`config.mk`:
```
export PLATFORM = asap7
export DESIGN_NAME = cpu_bus_responder
export DESIGN_NICKNAME = d
export VERILOG_FILES = /design/src/rtl/cpu_bus_responder.sv
export SDC_FILE = /design/constraint.sdc
export NUM_CORES = 1
export LEC_CHECK = 0
export BUFFER_PORTS_ARGS = -buffer_cell BUFx2_ASAP7_75t_R
export CAP_MARGIN = 30
export CORE_MARGIN = 2
export CORE_UTILIZATION = 30
export CORNER = TC
export DETAILED_ROUTE_END_ITERATION = 6
export PLACE_DENSITY = 0.58
export SLEW_MARGIN = 20
export SYNTH_ARGS = -nofsm -noshare
export SYNTH_HDL_FRONTEND = slang
export SYNTH_SLANG_ARGS = --single-unit
```
`constraint.sdc`:
```
# times in ps, capacitances in fF
create_clock -name clk -period 540 [get_ports clk]
set_input_delay 54 -clock clk [delete_from_list [all_inputs] [get_ports clk]]
set_output_delay 54 -clock clk [all_outputs]
set_load 3 [all_outputs]
```
`src/rtl/cpu_bus_responder.sv`:
```
// Target end of the CPU address/data bus: serves reads from a small aliased RAM
// window on the T1..T4 schedule, commits writes at T4 and logs them in a FIFO.
module cpu_bus_responder #(
  parameter int ADR_BITS  = 4,
  parameter int LOG_DEPTH = 4
) (
  input  logic                         clk,
  input  logic                         reset,
  input  logic [15:0]                  adr,
  input  logic                         rd,
  input  logic                         wr,
  input  logic [7:0]                   dout,
  output logic [7:0]                   din,
  output logic [1:0]                   tphase,
  output logic [7:0]                   mcyc,
  input  logic                         init_we,
  input  logic [ADR_BITS-1:0]          init_adr,
  input  logic [7:0]                   init_data,
  output logic                         log_valid,
  output logic [15:0]                  log_adr,
  output logic [7:0]                   log_data,
  input  logic                         log_pop,
  output logic [$clog2(LOG_DEPTH):0]   log_count,
  output logic                         log_ovf,
  output logic                         err
);

  localparam int PW       = $clog2(LOG_DEPTH);
  localparam int MEM_SIZE = 1 << ADR_BITS;
  localparam logic [PW:0] DEPTH_C = (PW+1)'(LOG_DEPTH);

  logic [7:0]  mem_q [MEM_SIZE];
  logic [15:0] log_adr_mem_q [LOG_DEPTH];
  logic [7:0]  log_dat_mem_q [LOG_DEPTH];

  logic [1:0]  tphase_q, tphase_d;
  logic [7:0]  mcyc_q, mcyc_d;
  logic [15:0] cyc_adr_q, cyc_adr_d;
  logic        cyc_rd_q, cyc_rd_d;
  logic        cyc_wr_q, cyc_wr_d;
  logic [7:0]  din_q, din_d;
  logic [PW-1:0] wptr_q, wptr_d, rptr_q, rptr_d;
  logic [PW:0] count_q, count_d;
  logic        ovf_q, ovf_d;
  logic        err_q, err_d;

  logic        t1, t4, commit, full, pop, push_ok, mem_we_cpu, mem_we_init;
  logic [ADR_BITS-1:0] cyc_idx;

  assign t1      = (tphase_q == 2'd0);
  assign t4      = (tphase_q == 2'd3);
  assign cyc_idx = cyc_adr_q[ADR_BITS-1:0];
  assign commit  = t4 && cyc_wr_q;
  assign full    = (count_q == DEPTH_C);
  assign pop     = log_pop && (count_q != '0);
  assign push_ok = commit && (!full || pop);

  // A CPU commit to the same index overrides a same-edge preload.
  assign mem_we_cpu  = commit && !reset;
  assign mem_we_init = init_we && !(mem_we_cpu && (init_adr == cyc_idx));

  always_comb begin
    tphase_d  = tphase_q + 2'd1;
    mcyc_d    = mcyc_q;
    cyc_adr_d = cyc_adr_q;
    cyc_rd_d  = cyc_rd_q;
    cyc_wr_d  = cyc_wr_q;
    din_d     = cyc_rd_q ? din_q : 8'hFF;
    err_d     = err_q;
    if (t4 && (mcyc_q != 8'hFF)) mcyc_d = mcyc_q + 8'd1;
    if (t1) begin
      cyc_adr_d = adr;
      cyc_rd_d  = rd && !wr;
      cyc_wr_d  = wr && !rd;
      if (rd && wr) err_d = 1'b1;
      din_d = (rd && !wr) ? mem_q[adr[ADR_BITS-1:0]] : 8'hFF;
    end
    if (t4) din_d = 8'hFF;
  end

  always_comb begin
    wptr_d  = wptr_q;
    rptr_d  = rptr_q;
    count_d = count_q;
    ovf_d   = ovf_q;
    if (push_ok) wptr_d = wptr_q + 1'b1;
    if (pop)     rptr_d = rptr_q + 1'b1;
    if (push_ok && !pop)      count_d = count_q + 1'b1;
    else if (!push_ok && pop) count_d = count_q - 1'b1;
    if (commit && full && !pop) ovf_d = 1'b1;
  end

  always_ff @(posedge clk) begin
    if (reset) begin
      tphase_q  <= 2'd0;
      mcyc_q    <= 8'd0;
      cyc_adr_q <= 16'd0;
      cyc_rd_q  <= 1'b0;
      cyc_wr_q  <= 1'b0;
      din_q     <= 8'hFF;
      wptr_q    <= '0;
      rptr_q    <= '0;
      count_q   <= '0;
      ovf_q     <= 1'b0;
      err_q     <= 1'b0;
    end else begin
      tphase_q  <= tphase_d;
      mcyc_q    <= mcyc_d;
      cyc_adr_q <= cyc_adr_d;
      cyc_rd_q  <= cyc_rd_d;
      cyc_wr_q  <= cyc_wr_d;
      din_q     <= din_d;
      wptr_q    <= wptr_d;
      rptr_q    <= rptr_d;
      count_q   <= count_d;
      ovf_q     <= ovf_d;
      err_q     <= err_d;
    end
  end

  // Storage arrays carry no reset; RAM contents survive reset by design.
  always_ff @(posedge clk) begin
    if (mem_we_cpu)  mem_q[cyc_idx]  <= dout;
    if (mem_we_init) mem_q[init_adr] <= init_data;
    if (push_ok && !reset) begin
      log_adr_mem_q[wptr_q] <= cyc_adr_q;
      log_dat_mem_q[wptr_q] <= dout;
    end
  end

  assign din       = din_q;
  assign tphase    = tphase_q;
  assign mcyc      = mcyc_q;
  assign log_valid = (count_q != '0);
  assign log_adr   = log_adr_mem_q[rptr_q];
  assign log_data  = log_dat_mem_q[rptr_q];
  assign log_count = count_q;
  assign log_ovf   = ovf_q;
  assign err       = err_q;

endmodule
```
`asap7_excerpts/config.mk`:
```
# Excerpt of asap7/config.mk
# The design's config.mk overrides what is set with ?=.
export DONT_USE_CELLS          = *x1p*_ASAP7* *xp*_ASAP7*
export DONT_USE_CELLS          += SDF* ICG*
export IO_PLACER_H             ?= M4
export IO_PLACER_V             ?= M5
export MIN_ROUTING_LAYER       ?= M2
export MIN_CLK_ROUTING_LAYER   ?= M4
export MAX_ROUTING_LAYER       ?= M7
```
`asap7_excerpts/tech.lef`:
```
# Excerpt of asap7/lef/asap7_tech_1x_201209.lef
LAYER M1
  TYPE ROUTING ;
  DIRECTION VERTICAL ;
  PITCH 0.036 ;
  WIDTH 0.018 ;
END M1
LAYER M2
  TYPE ROUTING ;
  DIRECTION HORIZONTAL ;
  WIDTH 0.018 ;
  PITCH 0.045 0.036 ;
END M2
LAYER M3
  TYPE ROUTING ;
  DIRECTION VERTICAL ;
  PITCH 0.036 ;
  WIDTH 0.018 ;
END M3
LAYER M4
  TYPE ROUTING ;
  DIRECTION HORIZONTAL ;
  PITCH 0.048 ;
  WIDTH 0.024 ;
END M4
LAYER M5
  TYPE ROUTING ;
  DIRECTION VERTICAL ;
  PITCH 0.048 ;
  WIDTH 0.024 ;
END M5
LAYER M6
  TYPE ROUTING ;
  DIRECTION HORIZONTAL ;
  PITCH 0.064 ;
  WIDTH 0.032 ;
END M6
LAYER M7
  TYPE ROUTING ;
  DIRECTION VERTICAL ;
  PITCH 0.064 ;
  WIDTH 0.032 ;
  TYPE ROUTING ;
  DIRECTION VERTICAL ;
END M7
# Excerpt of asap7/lef/asap7sc7p5t_28_R_1x_220121a.lef
SITE asap7sc7p5t
  CLASS CORE ;
  SIZE 0.054 BY 0.270 ;
END asap7sc7p5t
```
`asap7_excerpts/setRC.tcl`:
```
# Excerpt of asap7/setRC.tcl
# kohm/um and fF/um, for estimates until the routed wires are extracted.
set_layer_rc -layer M2 -resistance 4.62311E-02 -capacitance 1.84542E-01
set_layer_rc -layer M3 -resistance 3.63251E-02 -capacitance 1.53955E-01
set_layer_rc -layer M4 -resistance 2.03083E-02 -capacitance 1.89434E-01
set_layer_rc -layer M5 -resistance 1.93005E-02 -capacitance 1.71593E-01
set_layer_rc -layer M6 -resistance 1.18619E-02 -capacitance 1.76146E-01
set_layer_rc -layer M7 -resistance 1.25311E-02 -capacitance 1.47030E-01
set_wire_rc -signal -resistance 3.23151E-02 -capacitance 1.73323E-01
set_wire_rc -clock -resistance 5.13971E-02 -capacitance 1.44549E-01
```
`asap7_excerpts/cells.lib`:
```
/* An excerpt, not the whole library; the values are those that the flow read. It holds, for a
   selection of cell families, the type with the most instances after synthesis of the first run.
   Some cells of the worst setup path after layout of the first run are included. Delay tables are
   given for some arcs of that path, cut to the rows and columns near its slews and loads. Of an
   arc's conditions, only those that set its delay on the path are kept. The other tables are
   samples, cut to their first index points. All files have the units and conditions of the first.
   Other cells, attributes and tables are omitted. */
/* asap7/lib/NLDM/asap7sc7p5t_AO_RVT_TT_nldm_211120.lib.gz */
library (asap7sc7p5t_AO_RVT_TT_nldm_211120) {
  delay_model : table_lookup;
  capacitive_load_unit (1,ff);
  leakage_power_unit : "1pW";
  time_unit : "1ps";
  voltage_unit : "1V";
  input_threshold_pct_fall : 50;
  input_threshold_pct_rise : 50;
  nom_temperature : 25;
  nom_voltage : 0.7;
  output_threshold_pct_fall : 50;
  output_threshold_pct_rise : 50;
  slew_lower_threshold_pct_fall : 10;
  slew_lower_threshold_pct_rise : 10;
  slew_upper_threshold_pct_fall : 90;
  slew_upper_threshold_pct_rise : 90;
  operating_conditions (PVT_0P7V_25C) {
    process : 1;
    temperature : 25;
    voltage : 0.7;
  }
  lu_table_template (delay_template_7x7_x1) {
    variable_1 : input_net_transition;
    variable_2 : total_output_net_capacitance;
  }
  cell (AO21x1_ASAP7_75t_R) {
    area : 0.08748;
    pin (Y) {
      direction : output;
      function : "(A1 * A2) + (B)";
      timing () {
        related_pin : "B";
        timing_sense : positive_unate;
        timing_type : combinational;
        when : "(!A1 * A2)";
        cell_fall (delay_template_7x7_x1) {
          index_1 ("10, 20");
          index_2 ("0.72, 1.44, 2.88");
          values ( \
            "22.0584, 25.1099, 30.3734", \
            "24.6174, 27.6486, 32.9208" \
          );
        }
      }
    }
    pin (A1) {
      direction : input;
      capacitance : 0.556025;
    }
    pin (A2) {
      direction : input;
      capacitance : 0.57002;
    }
    pin (B) {
      direction : input;
      capacitance : 0.570737;
    }
  }
  cell (AO221x1_ASAP7_75t_R) {
    area : 0.1458;
    leakage_power () {
      value : 116.07;
    }
    pin (Y) {
      direction : output;
      function : "(A1 * A2) + (B1 * B2) + (C)";
    }
    pin (A1) {
      direction : input;
      capacitance : 0.47191;
    }
    pin (A2) {
      direction : input;
      capacitance : 0.437606;
    }
    pin (B1) {
      direction : input;
      capacitance : 0.517836;
    }
    pin (B2) {
      direction : input;
      capacitance : 0.484954;
    }
    pin (C) {
      direction : input;
      capacitance : 0.481658;
    }
  }
}
/* asap7/lib/NLDM/asap7sc7p5t_INVBUF_RVT_TT_nldm_220122.lib.gz */
library (asap7sc7p5t_INVBUF_RVT_TT_nldm_211120) {
  lu_table_template (delay_template_7x7_x1) {
    variable_1 : input_net_transition;
    variable_2 : total_output_net_capacitance;
  }
  cell (BUFx3_ASAP7_75t_R) {
    area : 0.08748;
    pin (Y) {
      direction : output;
      function : "A";
      timing () {
        related_pin : "A";
        timing_sense : positive_unate;
        timing_type : combinational;
        cell_rise (delay_template_7x7_x1) {
          index_1 ("10, 20, 40");
          index_2 ("11.52, 23.04, 46.08");
          values ( \
            "31.6066, 46.9681, 77.5072", \
            "34.7612, 50.1283, 80.6707", \
            "40.228, 55.5787, 85.9752" \
          );
        }
      }
    }
    pin (A) {
      direction : input;
      capacitance : 0.62959;
    }
  }
  cell (INVx1_ASAP7_75t_R) {
    area : 0.04374;
    leakage_power () {
      value : 51.1588;
    }
    pin (Y) {
      direction : output;
      function : "!A";
      timing () {
        related_pin : "A";
        timing_sense : negative_unate;
        timing_type : combinational;
        cell_fall (delay_template_7x7_x1) {
          index_1 ("40, 80");
          index_2 ("11.52, 23.04");
          values ( \
            "53.655, 90.7296", \
            "68.0362, 105.158" \
          );
        }
      }
    }
    pin (A) {
      direction : input;
      capacitance : 0.619928;
    }
  }
}
/* asap7/lib/NLDM/asap7sc7p5t_OA_RVT_TT_nldm_211120.lib.gz */
library (asap7sc7p5t_OA_RVT_TT_nldm_211120) {
  lu_table_template (delay_template_7x7_x1) {
    variable_1 : input_net_transition;
    variable_2 : total_output_net_capacitance;
  }
  cell (OA211x2_ASAP7_75t_R) {
    area : 0.11664;
    pin (Y) {
      direction : output;
      function : "(A1 * B * C) + (A2 * B * C)";
      timing () {
        related_pin : "C";
        timing_sense : positive_unate;
        timing_type : combinational;
        when : "(A1 * A2 * B)";
        cell_fall (delay_template_7x7_x1) {
          index_1 ("80, 160");
          index_2 ("1.44, 2.88");
          values ( \
            "64.0913, 68.2256", \
            "86.499, 91.0953" \
          );
        }
      }
    }
    pin (A1) {
      direction : input;
      capacitance : 0.488092;
    }
    pin (A2) {
      direction : input;
      capacitance : 0.516908;
    }
    pin (B) {
      direction : input;
      capacitance : 0.393812;
    }
    pin (C) {
      direction : input;
      capacitance : 0.404454;
    }
  }
  cell (OA21x2_ASAP7_75t_R) {
    area : 0.10206;
    leakage_power () {
      value : 177.822;
    }
    pin (Y) {
      direction : output;
      function : "(A1 * B) + (A2 * B)";
    }
    pin (A1) {
      direction : input;
      capacitance : 0.554684;
    }
    pin (A2) {
      direction : input;
      capacitance : 0.584891;
    }
    pin (B) {
      direction : input;
      capacitance : 0.572654;
    }
  }
}
/* asap7/lib/NLDM/asap7sc7p5t_SEQ_RVT_TT_nldm_220123.lib */
library (asap7sc7p5t_SEQ_RVT_TT_nldm_220123) {
  lu_table_template (delay_template_7x7) {
    variable_1 : input_net_transition;
    variable_2 : total_output_net_capacitance;
  }
  power_lut_template (passive_power_template_7x1) {
    variable_1 : input_transition_time;
  }
  cell (DFFHQNx1_ASAP7_75t_R) {
    area : 0.2916;
    leakage_power () {
      value : 229.737;
    }
    pin (QN) {
      direction : output;
      function : "IQN";
      timing () {
        related_pin : "CLK";
        timing_sense : non_unate;
        timing_type : rising_edge;
        cell_rise (delay_template_7x7) {
          index_1 ("10, 20");
          index_2 ("0.72, 1.44");
          values ( \
            "48.6113, 53.4897", \
            "51.8696, 56.7494" \
          );
        }
      }
    }
    pin (CLK) {
      direction : input;
      capacitance : 0.474736;
      internal_power () {
        when : "(!D * !QN)";
        fall_power (passive_power_template_7x1) {
          index_1 ("5, 10, 20");
          values ( \
            "0.573837, 0.570405, 0.564506" \
          );
        }
      }
    }
    pin (D) {
      direction : input;
      capacitance : 0.558822;
    }
    ff (IQN,IQNN) {
      clocked_on : "CLK";
      next_state : "!D";
    }
  }
}
/* asap7/lib/NLDM/asap7sc7p5t_SIMPLE_RVT_TT_nldm_211120.lib.gz */
library (asap7sc7p5t_SIMPLE_RVT_TT_nldm_211120) {
  cell (NAND2x1_ASAP7_75t_R) {
    area : 0.08748;
    leakage_power () {
      value : 91.2355;
    }
    pin (Y) {
      direction : output;
      function : "(!A) + (!B)";
    }
    pin (A) {
      direction : input;
      capacitance : 0.990183;
    }
    pin (B) {
      direction : input;
      capacitance : 0.990331;
    }
  }
}
```
# The excerpt's cells in the synthesized netlist of the first run
# lib_cell n total_area_um2
set synth_cell_usage {}
lappend synth_cell_usage {DFFHQNx1 271 79.024}
lappend synth_cell_usage {INVx1 220 9.623}
lappend synth_cell_usage {OA21x2 183 18.677}
lappend synth_cell_usage {NAND2x1 138 12.072}
lappend synth_cell_usage {AO221x1 127 18.517}
lappend synth_cell_usage {AO21x1 120 10.498}
lappend synth_cell_usage {OA211x2 93 10.848}
lappend synth_cell_usage {BUFx3 4 0.350}
lappend synth_cell_usage {{other types (27)} 426 41.101}
lappend synth_cell_usage {{all cells} 1582 200.708}

# Cell delays on the worst setup path of the routed design of the first run
# Loads are pin plus wire capacitance. Wire resistance can move a delay away from a plain table lookup.
dict set report layout_launch {
  path_kind {register to output}
  launch_clock_arrival_ps 89.0
}
# lib_cell pins edges wire_delay_in_ps in_slew_ps load_cap_fF arc_delay_ps t_out_ps
set layout_path_arcs {}
lappend layout_path_arcs {DFFHQNx1 {CLK to QN} {rise to rise} 0.0 18.1 0.82 51.9 140.9}
lappend layout_path_arcs {BUFx3 {A to Y} {rise to rise} 0.1 18.4 21.77 42.7 183.6}
lappend layout_path_arcs {INVx1 {A to Y} {rise to fall} 5.9 76.9 16.29 80.9 270.4}
lappend layout_path_arcs {OA211x2 {C to Y} {fall to fall} 2.0 125.5 0.72 74.6 347.0}
lappend layout_path_arcs {AO21x1 {B to Y} {fall to fall} 0.1 16.3 1.82 27.9 375.0}
lappend layout_path_arcs {BUFx2 {A to Y} {fall to fall} 0.5 18.6 3.30 26.9 402.3}
dict set report layout_path_end {
  arrival_time_ps 402.8
  t_required_ps 486.0
  setup_slack_ps 83.2
}

==> results of run 1 <==
-- per-layer routing --
metal | global-route usage [%] | up-vias | wire length (um)
M7 | 0 | - | 0
M6 | 0 | 0 | 0
M5 | 1.24 | 0 | 118
M4 | 1.87 | 103 | 626
M3 | 13.4 | 1056 | 2500
M2 | 16.7 | 8314 | 2120
M1 | - | 5586 | -
-- power by group through the flow --
stage	Sequential, mW	Clock (mW)	Combinational [mW]
after floorplan	0.802	0	0.414
after global placement	0.812	0	0.490
after detailed placement	0.812	0	0.493
after CTS	0.793	0.520	0.497
after global routing	0.795	0.537	0.520
final	0.792	0.515	0.497
-- worst max path at each step --
stage,from,to,slack (ps),depth (start not counted)
after global routing,flop,log_data[6],61,5
after floorplan,tphase[0]$_SDFF_PP0_,log_count[2]$_SDFFE_PP0P_,231,9
after global placement,reset,mem_q[2][2]$_DFFE_PP_,105,6
after CTS,flop,log_adr[2],75,5
after detailed placement,reset,mem_q[2][5]$_DFFE_PP_,105,6
final,flop,log_adr[3],83,5
-- cell usage after synthesis (all sizes together), types with 30 or more instances --
cell type and n:
AND2 97, AND3 39, AO21 120, AO221 127
BUF 106, DFFHQN 271, INV 220, NAND2 138
NOR2 56, OA21 183, OA211 93, OR3 30
-- flip-flops by register name, summed over array words and instances, names as in the netlist, named ones only --
name           cells
log_adr_mem_q     64
log_dat_mem_q     32
log_ovf            1
cyc_adr_q         16
log_count          3
err                1
tphase             2
cyc_rd_q           1
cyc_wr_q           1
mcyc               8
din                8
rptr_q             2
mem_q            128
wptr_q             2
-- through the flow --
step / utilization (%) / power (mW)
2_1_floorplan: - / 1.22
3_3_place_gp: 31.4 / 1.30
3_5_place_dp: 31.4 / 1.30
4_1_cts: 32.7 / 1.81
5_1_grt: 32.8 / 1.85
6_report: 32.8 / 1.80
-- worst register-to-register path, stage by stage (launching register included) --
cell	delay, ps
DFFHQNx1_ASAP7_75t_R	80
OR4x2_ASAP7_75t_R	70
OR3x1_ASAP7_75t_R	84
NOR2x1_ASAP7_75t_R	83
OR5x1_ASAP7_75t_R	69
OA21x2_ASAP7_75t_R	33
-- cell families after synthesis --
family,synth area share [%]
compound gates,33.3
xor+xnor,1.04
fa+ha+maj,0.102
buf+inv,8.77
flops,39.4
simple gates,17.5
-- area by class of cell --
class	count	share of cell area (%)
Clock inverter	3	0.275
Sequential cell	271	36.4
Tap cell	238	3.20
Clock buffer	27	3.35
Timing Repair Buffer	123	4.36
Inverter	220	4.43
Multi-Input combinational cell	985	48.0
==> flow_results.org, run 1 <==
** Outcome
- Status :: complete, no violations

** STA
- In the final timing run, aggregate negative setup slack is 0 ps.
- Setup violations remaining at the end of the flow were counted as 0.
- Headroom to the max-slew limit came out at 29.2%.
- Worst path setup slack after routing :: 83.2 ps
- The worst path needs 457 ps of the cycle, external delays included.
- The final critical path takes up 84.6% of the cycle.
- For this run, the top clock speed supported by timing is 2190 MHz.
- The final-report max-slew violation count came to 0.
- Slew at the pin closest to its max-slew limit :: 226 ps
- Setup repair after global routing left no endpoint under its margin.
- WHS :: 3.84 ps
- The clock arrives with 8.52 ps of skew.
- The number of hold violations in the final report was 0.

** Synthesis
- Counting distinct cell types in the post-synthesis netlist gives 35.
- DFFHQNx1_ASAP7_75t_R takes more of the synthesized area than any other cell.
- Number of register bits inferred by synthesis :: 271
- Post-synth design cell area :: 201 sq um
- Biggest area contributors in the synthesized netlist :: DFFHQNx1_ASAP7_75t_R (39%), OA21x2_ASAP7_75t_R (9.3%), AO221x1_ASAP7_75t_R (9.2%)
- Post-synth top area share :: 39.4%
- After synthesis, the share of flip-flops with an asynchronous set or reset is 0%.
- Synthesis produced a netlist with a net count of 1625.
- Most used flip-flop cell after synthesis :: DFFHQNx1_ASAP7_75t_R
- Instance count of the mapped netlist :: 1582
- Share of the yosys chip area belonging to registers :: 39.4%
- Avg Cell Area, Syn :: 0.127 sq um
- For this run, the number of Yosys warnings is 1.

** Routing
- After detailed routing, the average wire length per cell comes to 2.87 um.
- In the routed design, unresolved DRC markers number 0.
- The final layout contains routed wiring with a total length of 5360 um.
- The count of nets left with antenna violations once routing finished came out at 0.
- For this block, the via count after detailed routing is 15100.
- For this run, the detailed router's first-pass iteration total came to 4.
- Vias per inst :: 8.07
- Initial detailed-routing violation count :: 543

** CTS
- Clock Tree Root :: BUFx8_ASAP7_75t_R
- Count of H-tree levels built during CTS :: 1
- The later pin in the worst-skew pair is clocked with a latency of 89 ps.
- Clock Pin Slew Worst Setup and Hold Paths :: 18 ps
- After clock tree synthesis, the flow added hold-fix buffers numbering 16.
- The number of gates resized after CTS was 0.
- Setup fix buffers added after clock tree synthesis :: 0
- The clock drives 271 sinks.
- Clock tree synthesis inserted a total of 17 buffers.
- Clock tree from TritonCTS :: done
- The clock passes through at most 3 buffers.

** Cells and area
- Multi-input logic area :: 104 sq um
- Layout-stage area growth over the synthesis result :: 8.14%
- Finished Layout Cells :: 1867
- The filler cells instantiated in the layout total 3079.
- Of the cells placed in the final design, the portion with a size suffix greater than 1 is 34.6%.
- Most common library cell in the layout ignoring fill and taps :: DFFHQNx1_ASAP7_75t_R
- In the layout the commonest cells are DFFHQNx1_ASAP7_75t_R (270), INVx1_ASAP7_75t_R (220), OA21x2_ASAP7_75t_R (183), NAND2x1_ASAP7_75t_R (138), AO221x1_ASAP7_75t_R (127).
- In the final layout, flip-flops and latches occupy 79.1 sq um.
- Final Net Count :: 1661
- The finished cells cover 217 sq um.
- The repair_antennas step left the layout with diodes totalling 0.

** Hold path
- The path with the worst hold slack has its endpoint at log_dat_mem_q[2][7]$_DFFE_PP_.
- Hold WC Path Type :: primary input to flop
- Hold path startpoint :: dout[7]
- The worst hold path was traced through 2 stages.

** Setup path
- The number of buffers and inverters on the critical path is 3.
- The signal on the critical path passes through BUFx3, INVx1, OA211x2, AO21x1, BUFx2.
- Cell at the slowest stage of the critical path :: INVx1_ASAP7_75t_R
- Startpoint class of the critical path :: flop
- Required time reported for the critical path endpoint :: 486 ps
- Crit end category :: primary output
- Flop2flop setup slack :: 105 ps
- STA puts the critical path data arrival time at 403 ps.
- Counting cells, the worst reg-to-reg path comes to 5.
- Capture point of the worst reg-to-reg path :: mem_q[2][7]$_DFFE_PP_
- Beginning of the worst register-to-register path :: tphase[0]$_SDFF_PP0_
- Kind of critical path :: flop to primary output
- Maximum fanout count along the critical path :: 25
- On the critical path the largest part of the delay comes from buffers and inverters.
- CP max stage delay :: 81 ps

** Power
- Net switching power :: 0.508 mW
- Cell internal power was estimated by the tool at 1.29 mW.
- Reported leakage power :: 189 nW
- Power spread over the standard cell area amounts to 8310 nW/um^2.
- The share of total power dissipated in combinational logic is 27.5%.
- Sequential cell fraction of total power :: 43.9%
- Switching share of total power :: 28.2%
- Worst supply voltage drop on vdd :: 2.50 mV
- The clock network accounts for 28.5% of the total power.

** Place
- Minimum setup slack after placement :: 105 ps
- In this run the cell area measured after placement is 208 sq um.
- Once detailed placement completed, the half-perimeter wirelength came to 3760 um.
- Placer's final routability congestion estimate :: 0.586
- After detailed placement, the design holds a cell count of 1818.
- # port buffers :: 89

** Global routing
- Global routing finished with a remaining overflow of 0.
- Overall routing resource usage :: 6.84%
- The number of global-route vias before repair is 12900.
- Largest net degree at the start of global routing :: 69
- Wire length of the first global-routing pass :: 7710 um

** Job
- The tool flagged a number of max-cap violations equal to 0.

** Die
- Starting density of the core :: 30.3%
- The die is 29.9 um wide.
- Core ar. :: 662 sq um
- Pin placement for this block handled 90 I/O pins.
- Die area :: 892 sq um
- The floorplan step set the die height to 29.9 um.
- Row Count :: 95
(Power assumes the default switching activity.)
==> run 2: changes to the inputs <==
--- a/config.mk
+++ b/config.mk
@@ -11,7 +11,7 @@
 export CORE_UTILIZATION = 30
 export CORNER = TC
 export DETAILED_ROUTE_END_ITERATION = 6
-export PLACE_DENSITY = 0.58
+export PLACE_DENSITY = 0.6
 export SLEW_MARGIN = 20
 export SYNTH_ARGS = -nofsm -noshare
 export SYNTH_HDL_FRONTEND = slang
==> constraint.sdc (replaced) <==
# times in ps, capacitances in fF
create_clock -name clk -period 418 [get_ports clk]
set_input_delay 41.8 -clock clk [delete_from_list [all_inputs] [get_ports clk]]
set_output_delay 41.8 -clock clk [all_outputs]
set_load 3 [all_outputs]
==> run 2 against run 1 <==
Compared with the run above: register-to-register slack got worse by 37 ps; combinational power increased by 31%; first-iteration DRC count increased by 14%; global-route usage increased by 0.084 points; wire length increased by 1.0%; setup slack got worse by 62 ps; sequential power increased by 29%; clock power increased by 21%; critical path type unchanged.
==> flow_results.org, run 2 (synthesized netlist as in run 1, its figures left out) <==
** Routing
- In the routed design, unresolved DRC markers number 0.
- Antenna-violating nets left :: 0
- Post-Route WL :: 5420 um
- Overall via count from detail_route :: 15400
- WL/cell :: 2.86 um
- Wire length on M2 :: 2140 um
- The first detailed-routing pass ran for 6 iterations.
- In the routed layout, each cell is associated on average with a via count of 8.12.
- Initial detailed-routing violation count :: 618
- Wire length on M4 :: 694 um
- Wire segments on M3 add up to 2420 um in the final route.

** Die
- Row Count :: 95
- Count of pins on the block boundary :: 90
- Chip width :: 29.9 um
- The floorplan step defined a die boundary enclosing 892 sq um.
- The total area inside the core boundary comes to 662 sq um.
- Starting density of the core :: 30.3%
- Die span in y :: 29.9 um

** Place
- Placer's final routability congestion estimate :: 0.584
- Area of placed instances :: 209 sq um
- Once detailed placement completed, the half-perimeter wirelength came to 3750 um.
- OpenSTA, run right after detailed placement, puts the worst setup slack at 78.1 ps.
- # port buffers :: 89

** CTS
- Once the clock tree was built, the setup fixing pass inserted 0 buffers.
- In this run the deepest clock path goes through 3 buffers.
- The number of gates resized after CTS was 0.
- The number of clock buffers added by TritonCTS is 17.
- Clock latency on the worst-skew pair, taken at its later pin, is 89 ps.
- Clock Pin Slew Worst Setup and Hold Paths :: 19 ps
- In this run the number of H-tree levels came out at 1.
- Number of clock sinks :: 271
- Clock Tree Root :: BUFx8_ASAP7_75t_R
- TritonCTS built the clock tree.

** Cells and area
- The register with the most flip-flops in the layout has 128 of them.
- Layout-stage area growth over the synthesis result :: 9.04%
- Final instance area :: 219 sq um
- Cells with a size suffix above 1 make up 35.7% of the layout.
- For this run, the post-layout net count is 1691.
- Leaving out fill and tap cells, the most frequent cell in the layout is DFFHQNx1_ASAP7_75t_R.
- In the final layout, the registers with the most flip-flops are mem_q: 128 flops, log_adr_mem_q: 64 flops, log_dat_mem_q: 32 flops.
- Counting flops per register, the top entry is mem_q.
- Commonest cells after routing, fill and taps aside :: DFFHQNx1_ASAP7_75t_R (270), INVx1_ASAP7_75t_R (220), OA21x2_ASAP7_75t_R (183), NAND2x1_ASAP7_75t_R (138), BUFx2_ASAP7_75t_R (128)
- Sequential Area :: 79.1 sq um
- 0 antenna diodes ended up in the layout.
- In the final layout, the multi-input gates occupy 104 sq um.
- # fillers :: 3019

** Setup path
- The slowest stage of the critical path is the DFFHQNx3_ASAP7_75t_R cell.
- Critical Path, Cell by Cell :: BUFx6f, OA211x2, AO21x1, BUFx2
- Worst path buffer plus inverter count :: 2
- Maximum fanout count along the critical path :: 96
- Kind of critical path :: flop to primary output
- Required time reported for the critical path endpoint :: 376 ps
- The worst setup path is captured at a primary output.
- The largest single stage delay on the critical path is 70 ps.
- R2r worst-path depth :: 6
- Kind of cell with the highest combined delay on the critical path :: compound AO/OA/AOI/OAI gates
- The critical path runs through a total of 4 cells.
- Worst path arrival time :: 355 ps
- The worst setup path is launched from a flop.

** STA
- WHS :: 8.17 ps
- Setup violations remaining at the end of the flow were counted as 0.
- The worst pin sits at a relative slew slack of 47.1%.
- Across all setup checks in the final design, the least slack found is 21.3 ps.
- Final hold vios :: 0
- Timing would allow up to 2520 MHz.
- Setup repair after global routing left no endpoint under its margin.
- Dividing the final minimum period by the clock period gives 94.9%.
- Worst clock skew on the final layout :: 8.99 ps
- For the pin with the worst max-slew slack, the measured transition is 169 ps.
- Min Tclk post-route :: 397 ps
- Adding up every negative setup slack in the final design gives 0 ps.
- The final-report max-slew violation count is 0.

** Global routing
- Largest net degree at the start of global routing :: 97
- Overall routing resource usage :: 6.93%
- Gr ovfl total :: 0
- Wire length of the first global-routing pass :: 7820 um
- Number of global-route vias before repair :: 13000

** Power
- Sequential cell fraction of total power :: 44.5%
- Total power for the finished layout comes to 2.29 mW.
- Power density normalized to cell area :: 10500 nW/um^2
- Worst supply voltage drop on vdd :: 3.71 mV
- The clock network burns 27.3% of the power.
- Reported leakage power :: 192 nW
- Switching share of total power :: 28.5%
- Net switching power :: 0.654 mW
- Of the total power, combinational logic draws 28.3%.
- The internal power of the cells totals 1.64 mW.

** Outcome
- Status :: complete, no violations

** Job
- Max-cap violations in this run came to 0.

** Hold path
- Hold WC Path Type :: primary input to flop
- The worst hold path was traced through 3 stages.
-- run 2: metal layers --
| layer | part of all wire, % | vias up | GRT usage, % |
|---|---|---|---|
| M4 | 13 | 140 | 1.93 |
| M7 | 0 | - | 0 |
| M3 | 45 | 1214 | 13.1 |
| M1 | - | 5644 | - |
| M6 | 0 | 0 | 0 |
| M5 | 2.9 | 0 | 1.34 |
| M2 | 40 | 8386 | 17.4 |
-- run 2: path summary, 6_finish.rpt --
path | start | end | slack, ps
hold reg to reg | mcyc[7]$_SDFFE_PP0P_ | mcyc[6]$_SDFFE_PP0P_ | 51
hold / removal | dout[1] | log_dat_mem_q[2][1]$_DFFE_PP_ | 8
setup / recovery | flop | log_data[3] | 21
setup reg to reg | tphase[0]$_SDFF_PP0_ | mem_q[10][2]$_DFFE_PP_ | 68
-- run 2: power by group through the flow --
stage               Clock [mW]  Sequential, mW  Combinational, mW
global route             0.653            1.03              0.680
CTS                      0.630            1.02              0.650
global placement             0            1.05              0.638
finish                   0.625            1.02              0.649
detailed placement           0            1.05              0.641
floorplan                    0            1.04              0.535
-- run 2: stage by stage --
step                util, %  cells
finish                 33.1   1895
global route           33.1   1895
CTS                    33.0   1894
detailed placement     31.6   1829
global placement       31.6   1829
floorplan                 -   1582
-- run 2: worst min-delay path, stage by stage --
cell and delay (ps):
BUFx2_ASAP7_75t_R 15, BUFx2_ASAP7_75t_R 28, AO21x1_ASAP7_75t_R 27
-- run 2: final cells by class --
class                   count  area share, %
clock inverters             3          0.273
well taps                 238           3.17
flip-flops and latches    271           36.1
inverters                 220           4.40
clock buffers              25           3.01
multi-input cells         985           47.6
repair buffers            153           5.46
-- run 2: timing repair --
item	in CTS	in global routing
endpoints found under the setup margin	0	13
hold buffers	37	1
hold endpoints to repair	34	1
==> run 3: changes to the inputs <==
--- a/config.mk
+++ b/config.mk
@@ -7,7 +7,7 @@
 export LEC_CHECK = 0
 export BUFFER_PORTS_ARGS = -buffer_cell BUFx2_ASAP7_75t_R
 export CAP_MARGIN = 30
-export CORE_MARGIN = 2
+export CORE_MARGIN = 2.5
 export CORE_UTILIZATION = 30
 export CORNER = TC
 export DETAILED_ROUTE_END_ITERATION = 6
==> run 3 against run 2 <==
Compared with the run above: sequential cell count unchanged; global-route usage decreased by 0.36 points; clock-buffer cell count increased by 2; register-to-register slack improved by 3 ps; maximum frequency increased by 0.97%; largest power group unchanged; setup slack improved by 3.8 ps; wire length increased by 1.1%.
==> flow_results.org, run 3 (synthesized netlist as in run 1, its figures left out) <==
** Routing
- Count of TritonRoute iterations in the first routing pass :: 5
- After detailed routing, the M4 layer carries 693 um of wire.
- After detailed routing, the number of remaining DRC violations is 0.
- After the first detailed-routing iteration, the DRC count stood at 548.
- The detailed router used layers up to and including M5.
- For this block, wires on M2 add up to 2130 um.
- Detail Route M3 WL :: 2490 um
- For this block, the via count after detailed routing is 15300.
- The detail route stage leaves a number of antenna-violating nets equal to 0.
- Dividing the detail-routed wire length by the instance count gives 2.89 um.
- Post-Route WL :: 5470 um
- Vias per inst :: 8.06

** STA
- Setup Total Neg Slack :: 0 ps
- The final-report max-slew violation count came to 0.
- Setup violations remaining at the end of the flow were counted as 0.
- Worst clock skew on the final layout :: 8.64 ps
- Final hold vios :: 0
- WHS :: 4.03 ps
- In this run the tightest slew margin relative to its limit is 49.5%.
- For the pin with the worst max-slew slack, the measured transition is 161 ps.
- Peak Freq :: 2550 MHz
- Unrepaired setup endpoints after global routing :: no
- Min Tclk post-route :: 393 ps
- The final critical path takes up 94.0% of the cycle.

** Global routing
- The total overflow left after global routing is 0.
- Entering global routing, the biggest net connects 97 pins.
- The first global-routing pass estimated 8010 um of wire.
- Global routing used 6.57% of the available tracks across all layers.
- Number of global-route vias before repair :: 13200

** Hold path
- Number of stages on the worst hold path :: 3
- The path class of the tightest hold or removal check is primary input to flop.
- In this run the most critical hold path is launched from adr[15].

** Setup path
- Beginning of the worst register-to-register path :: cyc_adr_q[3]$_SDFFE_PP0P_
- In this run the worst path has a maximum fanout of 96.
- By startpoint and endpoint, the worst setup path is classified as flop to primary output.
- Counting cells, the worst reg-to-reg path comes to 5.
- At the worst endpoint, the required time is 376 ps.
- The worst setup path is launched from a flop.
- Crit end category :: primary output
- In this run the number of cells on the critical path is 4.
- Worst path buffer plus inverter count :: 2
- Critical Path, Cell by Cell :: BUFx10, OA211x2, AO21x1, BUFx2
- Cell at the slowest stage of the critical path :: DFFHQNx3_ASAP7_75t_R
- CP max stage delay :: 70 ps
- Worst path arrival time :: 351 ps
- On the critical path the largest part of the delay comes from compound AO/OA/AOI/OAI gates.

** Die
- The die covers 953 sq um.
- 90 I/O pins were placed.
- Die span in y :: 30.9 um
- The floorplan has 95 rows.
- Chip width :: 30.9 um
- The total area inside the core boundary comes to 662 sq um.
- Starting density of the core :: 30.3%

** CTS
- Clock tree synthesis inserted a total of 16 buffers.
- Clock Pin Slew Worst Setup and Hold Paths :: 19 ps
- Number of buffers inserted for hold repair after clock tree synthesis :: 30
- Setup fix buffers added after clock tree synthesis :: 0
- Clock Tree Root :: BUFx8_ASAP7_75t_R
- In this run the number of H-tree levels came out at 1.
- Number of clock sinks :: 271
- The clock reaches the later pin of the worst-skew pair after 87 ps.
- Number of cells upsized or downsized after cts :: 0
- Clock tree from TritonCTS :: done
- No sink is reached through more buffers than the 3 on the longest clock path.

** Cells and area
- The register with the most flip-flops in the layout has 128 of them.
- Largest registers :: mem_q: 128 flops, log_adr_mem_q: 64 flops, log_dat_mem_q: 32 flops
- Final Net Count :: 1689
- After the flow finishes, the layout carries non-filler instances totaling 1894.
- Leaving out fill and tap cells, the most frequent cell in the layout is DFFHQNx1_ASAP7_75t_R.
- Commonest cells after routing, fill and taps aside :: DFFHQNx1_ASAP7_75t_R (270), INVx1_ASAP7_75t_R (220), OA21x2_ASAP7_75t_R (183), NAND2x1_ASAP7_75t_R (138), AO221x1_ASAP7_75t_R (127)
- Sequential Area :: 79.1 sq um
- Counting flops per register, the top entry is mem_q.
- The number of antenna diodes in the final layout is 0.
- Layout-stage area growth over the synthesis result :: 8.82%
- The multi-input combinational cells in the finished layout cover a total of 104 sq um.
- Share of final-layout standard cells stronger than drive strength 1 :: 35.7%
- The layout has 3028 filler cells.

** Power
- Power density normalized to cell area :: 10500 nW/um^2
- Worst supply voltage drop on vdd :: 3.15 mV
- Net switching power :: 0.645 mW
- In this run the static leakage power is 192 nW.
- Sequential cell fraction of total power :: 44.7%
- Switching share of total power :: 28.2%
- Proportion of power drawn by combinational gates :: 28.5%
- In this run, the clock network consumes 26.8% of the power.
- Internal power comes to 1.64 mW.

** Job
- The tool flagged a number of max-cap violations equal to 0.

** Place
- The wire-length estimate of the detail-placed layout is 3810 um.
- In this run, placement finished with an instance count of 1832.
- The congestion estimate from routability-driven global placement came to 0.589.
- # port buffers :: 89

** Outcome
- Status :: complete, no violations
==> run 3: changes by cell type in the layout (fill, tap and decap cells not counted), sizes merged <==
cell and change:
INV -1, BUF +1, CKINVDC -1
==> run 3: final timing paths <==
kind	to	slack, ps
worst max-delay path	log_data[6]	25
worst max register to register	mem_q[15][6]$_DFFE_PP_	70
worst min register to register	log_adr_mem_q[2][9]$_DFFE_PP_	55
worst min-delay path	cyc_adr_q[15]$_SDFFE_PP0P_	4
==> run 3: layout make-up <==
| class | count | share of cell area (%) |
|---|---|---|
| Timing Repair Buffer | 152 | 5.43 |
| Sequential cell | 271 | 36.2 |
| Clock buffer | 27 | 3.10 |
| Multi-Input combinational cell | 985 | 47.7 |
| Inverter | 220 | 4.41 |
| Tap cell | 238 | 3.18 |
| Clock inverter | 1 | 0.0334 |
==> run 3: metal layers <==
metal,GRT usage [%],vias up
M4,2.08,142
M5,1.26,0
M6,0,0
M1,-,5641
M3,12.6,1170
M7,0,-
M2,16.0,8304
==> run 3: power by group through the flow <==
stage / Sequential (mW) / Clock, mW / Combinational (mW)
2_1_floorplan: 1.04 / 0 / 0.535
3_3_place_gp: 1.05 / 0 / 0.640
3_5_place_dp: 1.05 / 0 / 0.644
4_1_cts: 1.02 / 0.617 / 0.652
5_1_grt: 1.03 / 0.638 / 0.683
6_report: 1.02 / 0.612 / 0.651
==> run 3: per-stage QoR <==
stage               area [sq um]  setup slack [ps]  util [%]  total power [mW]
floorplan                    201               109         -              1.57
global placement             209              77.4      31.6              1.69
detailed placement           209              74.3      31.6              1.69
CTS                          218              32.5      32.9              2.29
global route                 218              15.7      33.0              2.35
finish                       218              25.1      33.0              2.28
==> run 3: worst register-to-register path, stage by stage (launching register included) <==
cell and delay (ps):
DFFHQNx1_ASAP7_75t_R 72, OR5x1_ASAP7_75t_R 66, NOR2x1_ASAP7_75t_R 73, NAND2x1_ASAP7_75t_R 66, AO221x1_ASAP7_75t_R 43, OA21x2_ASAP7_75t_R 18
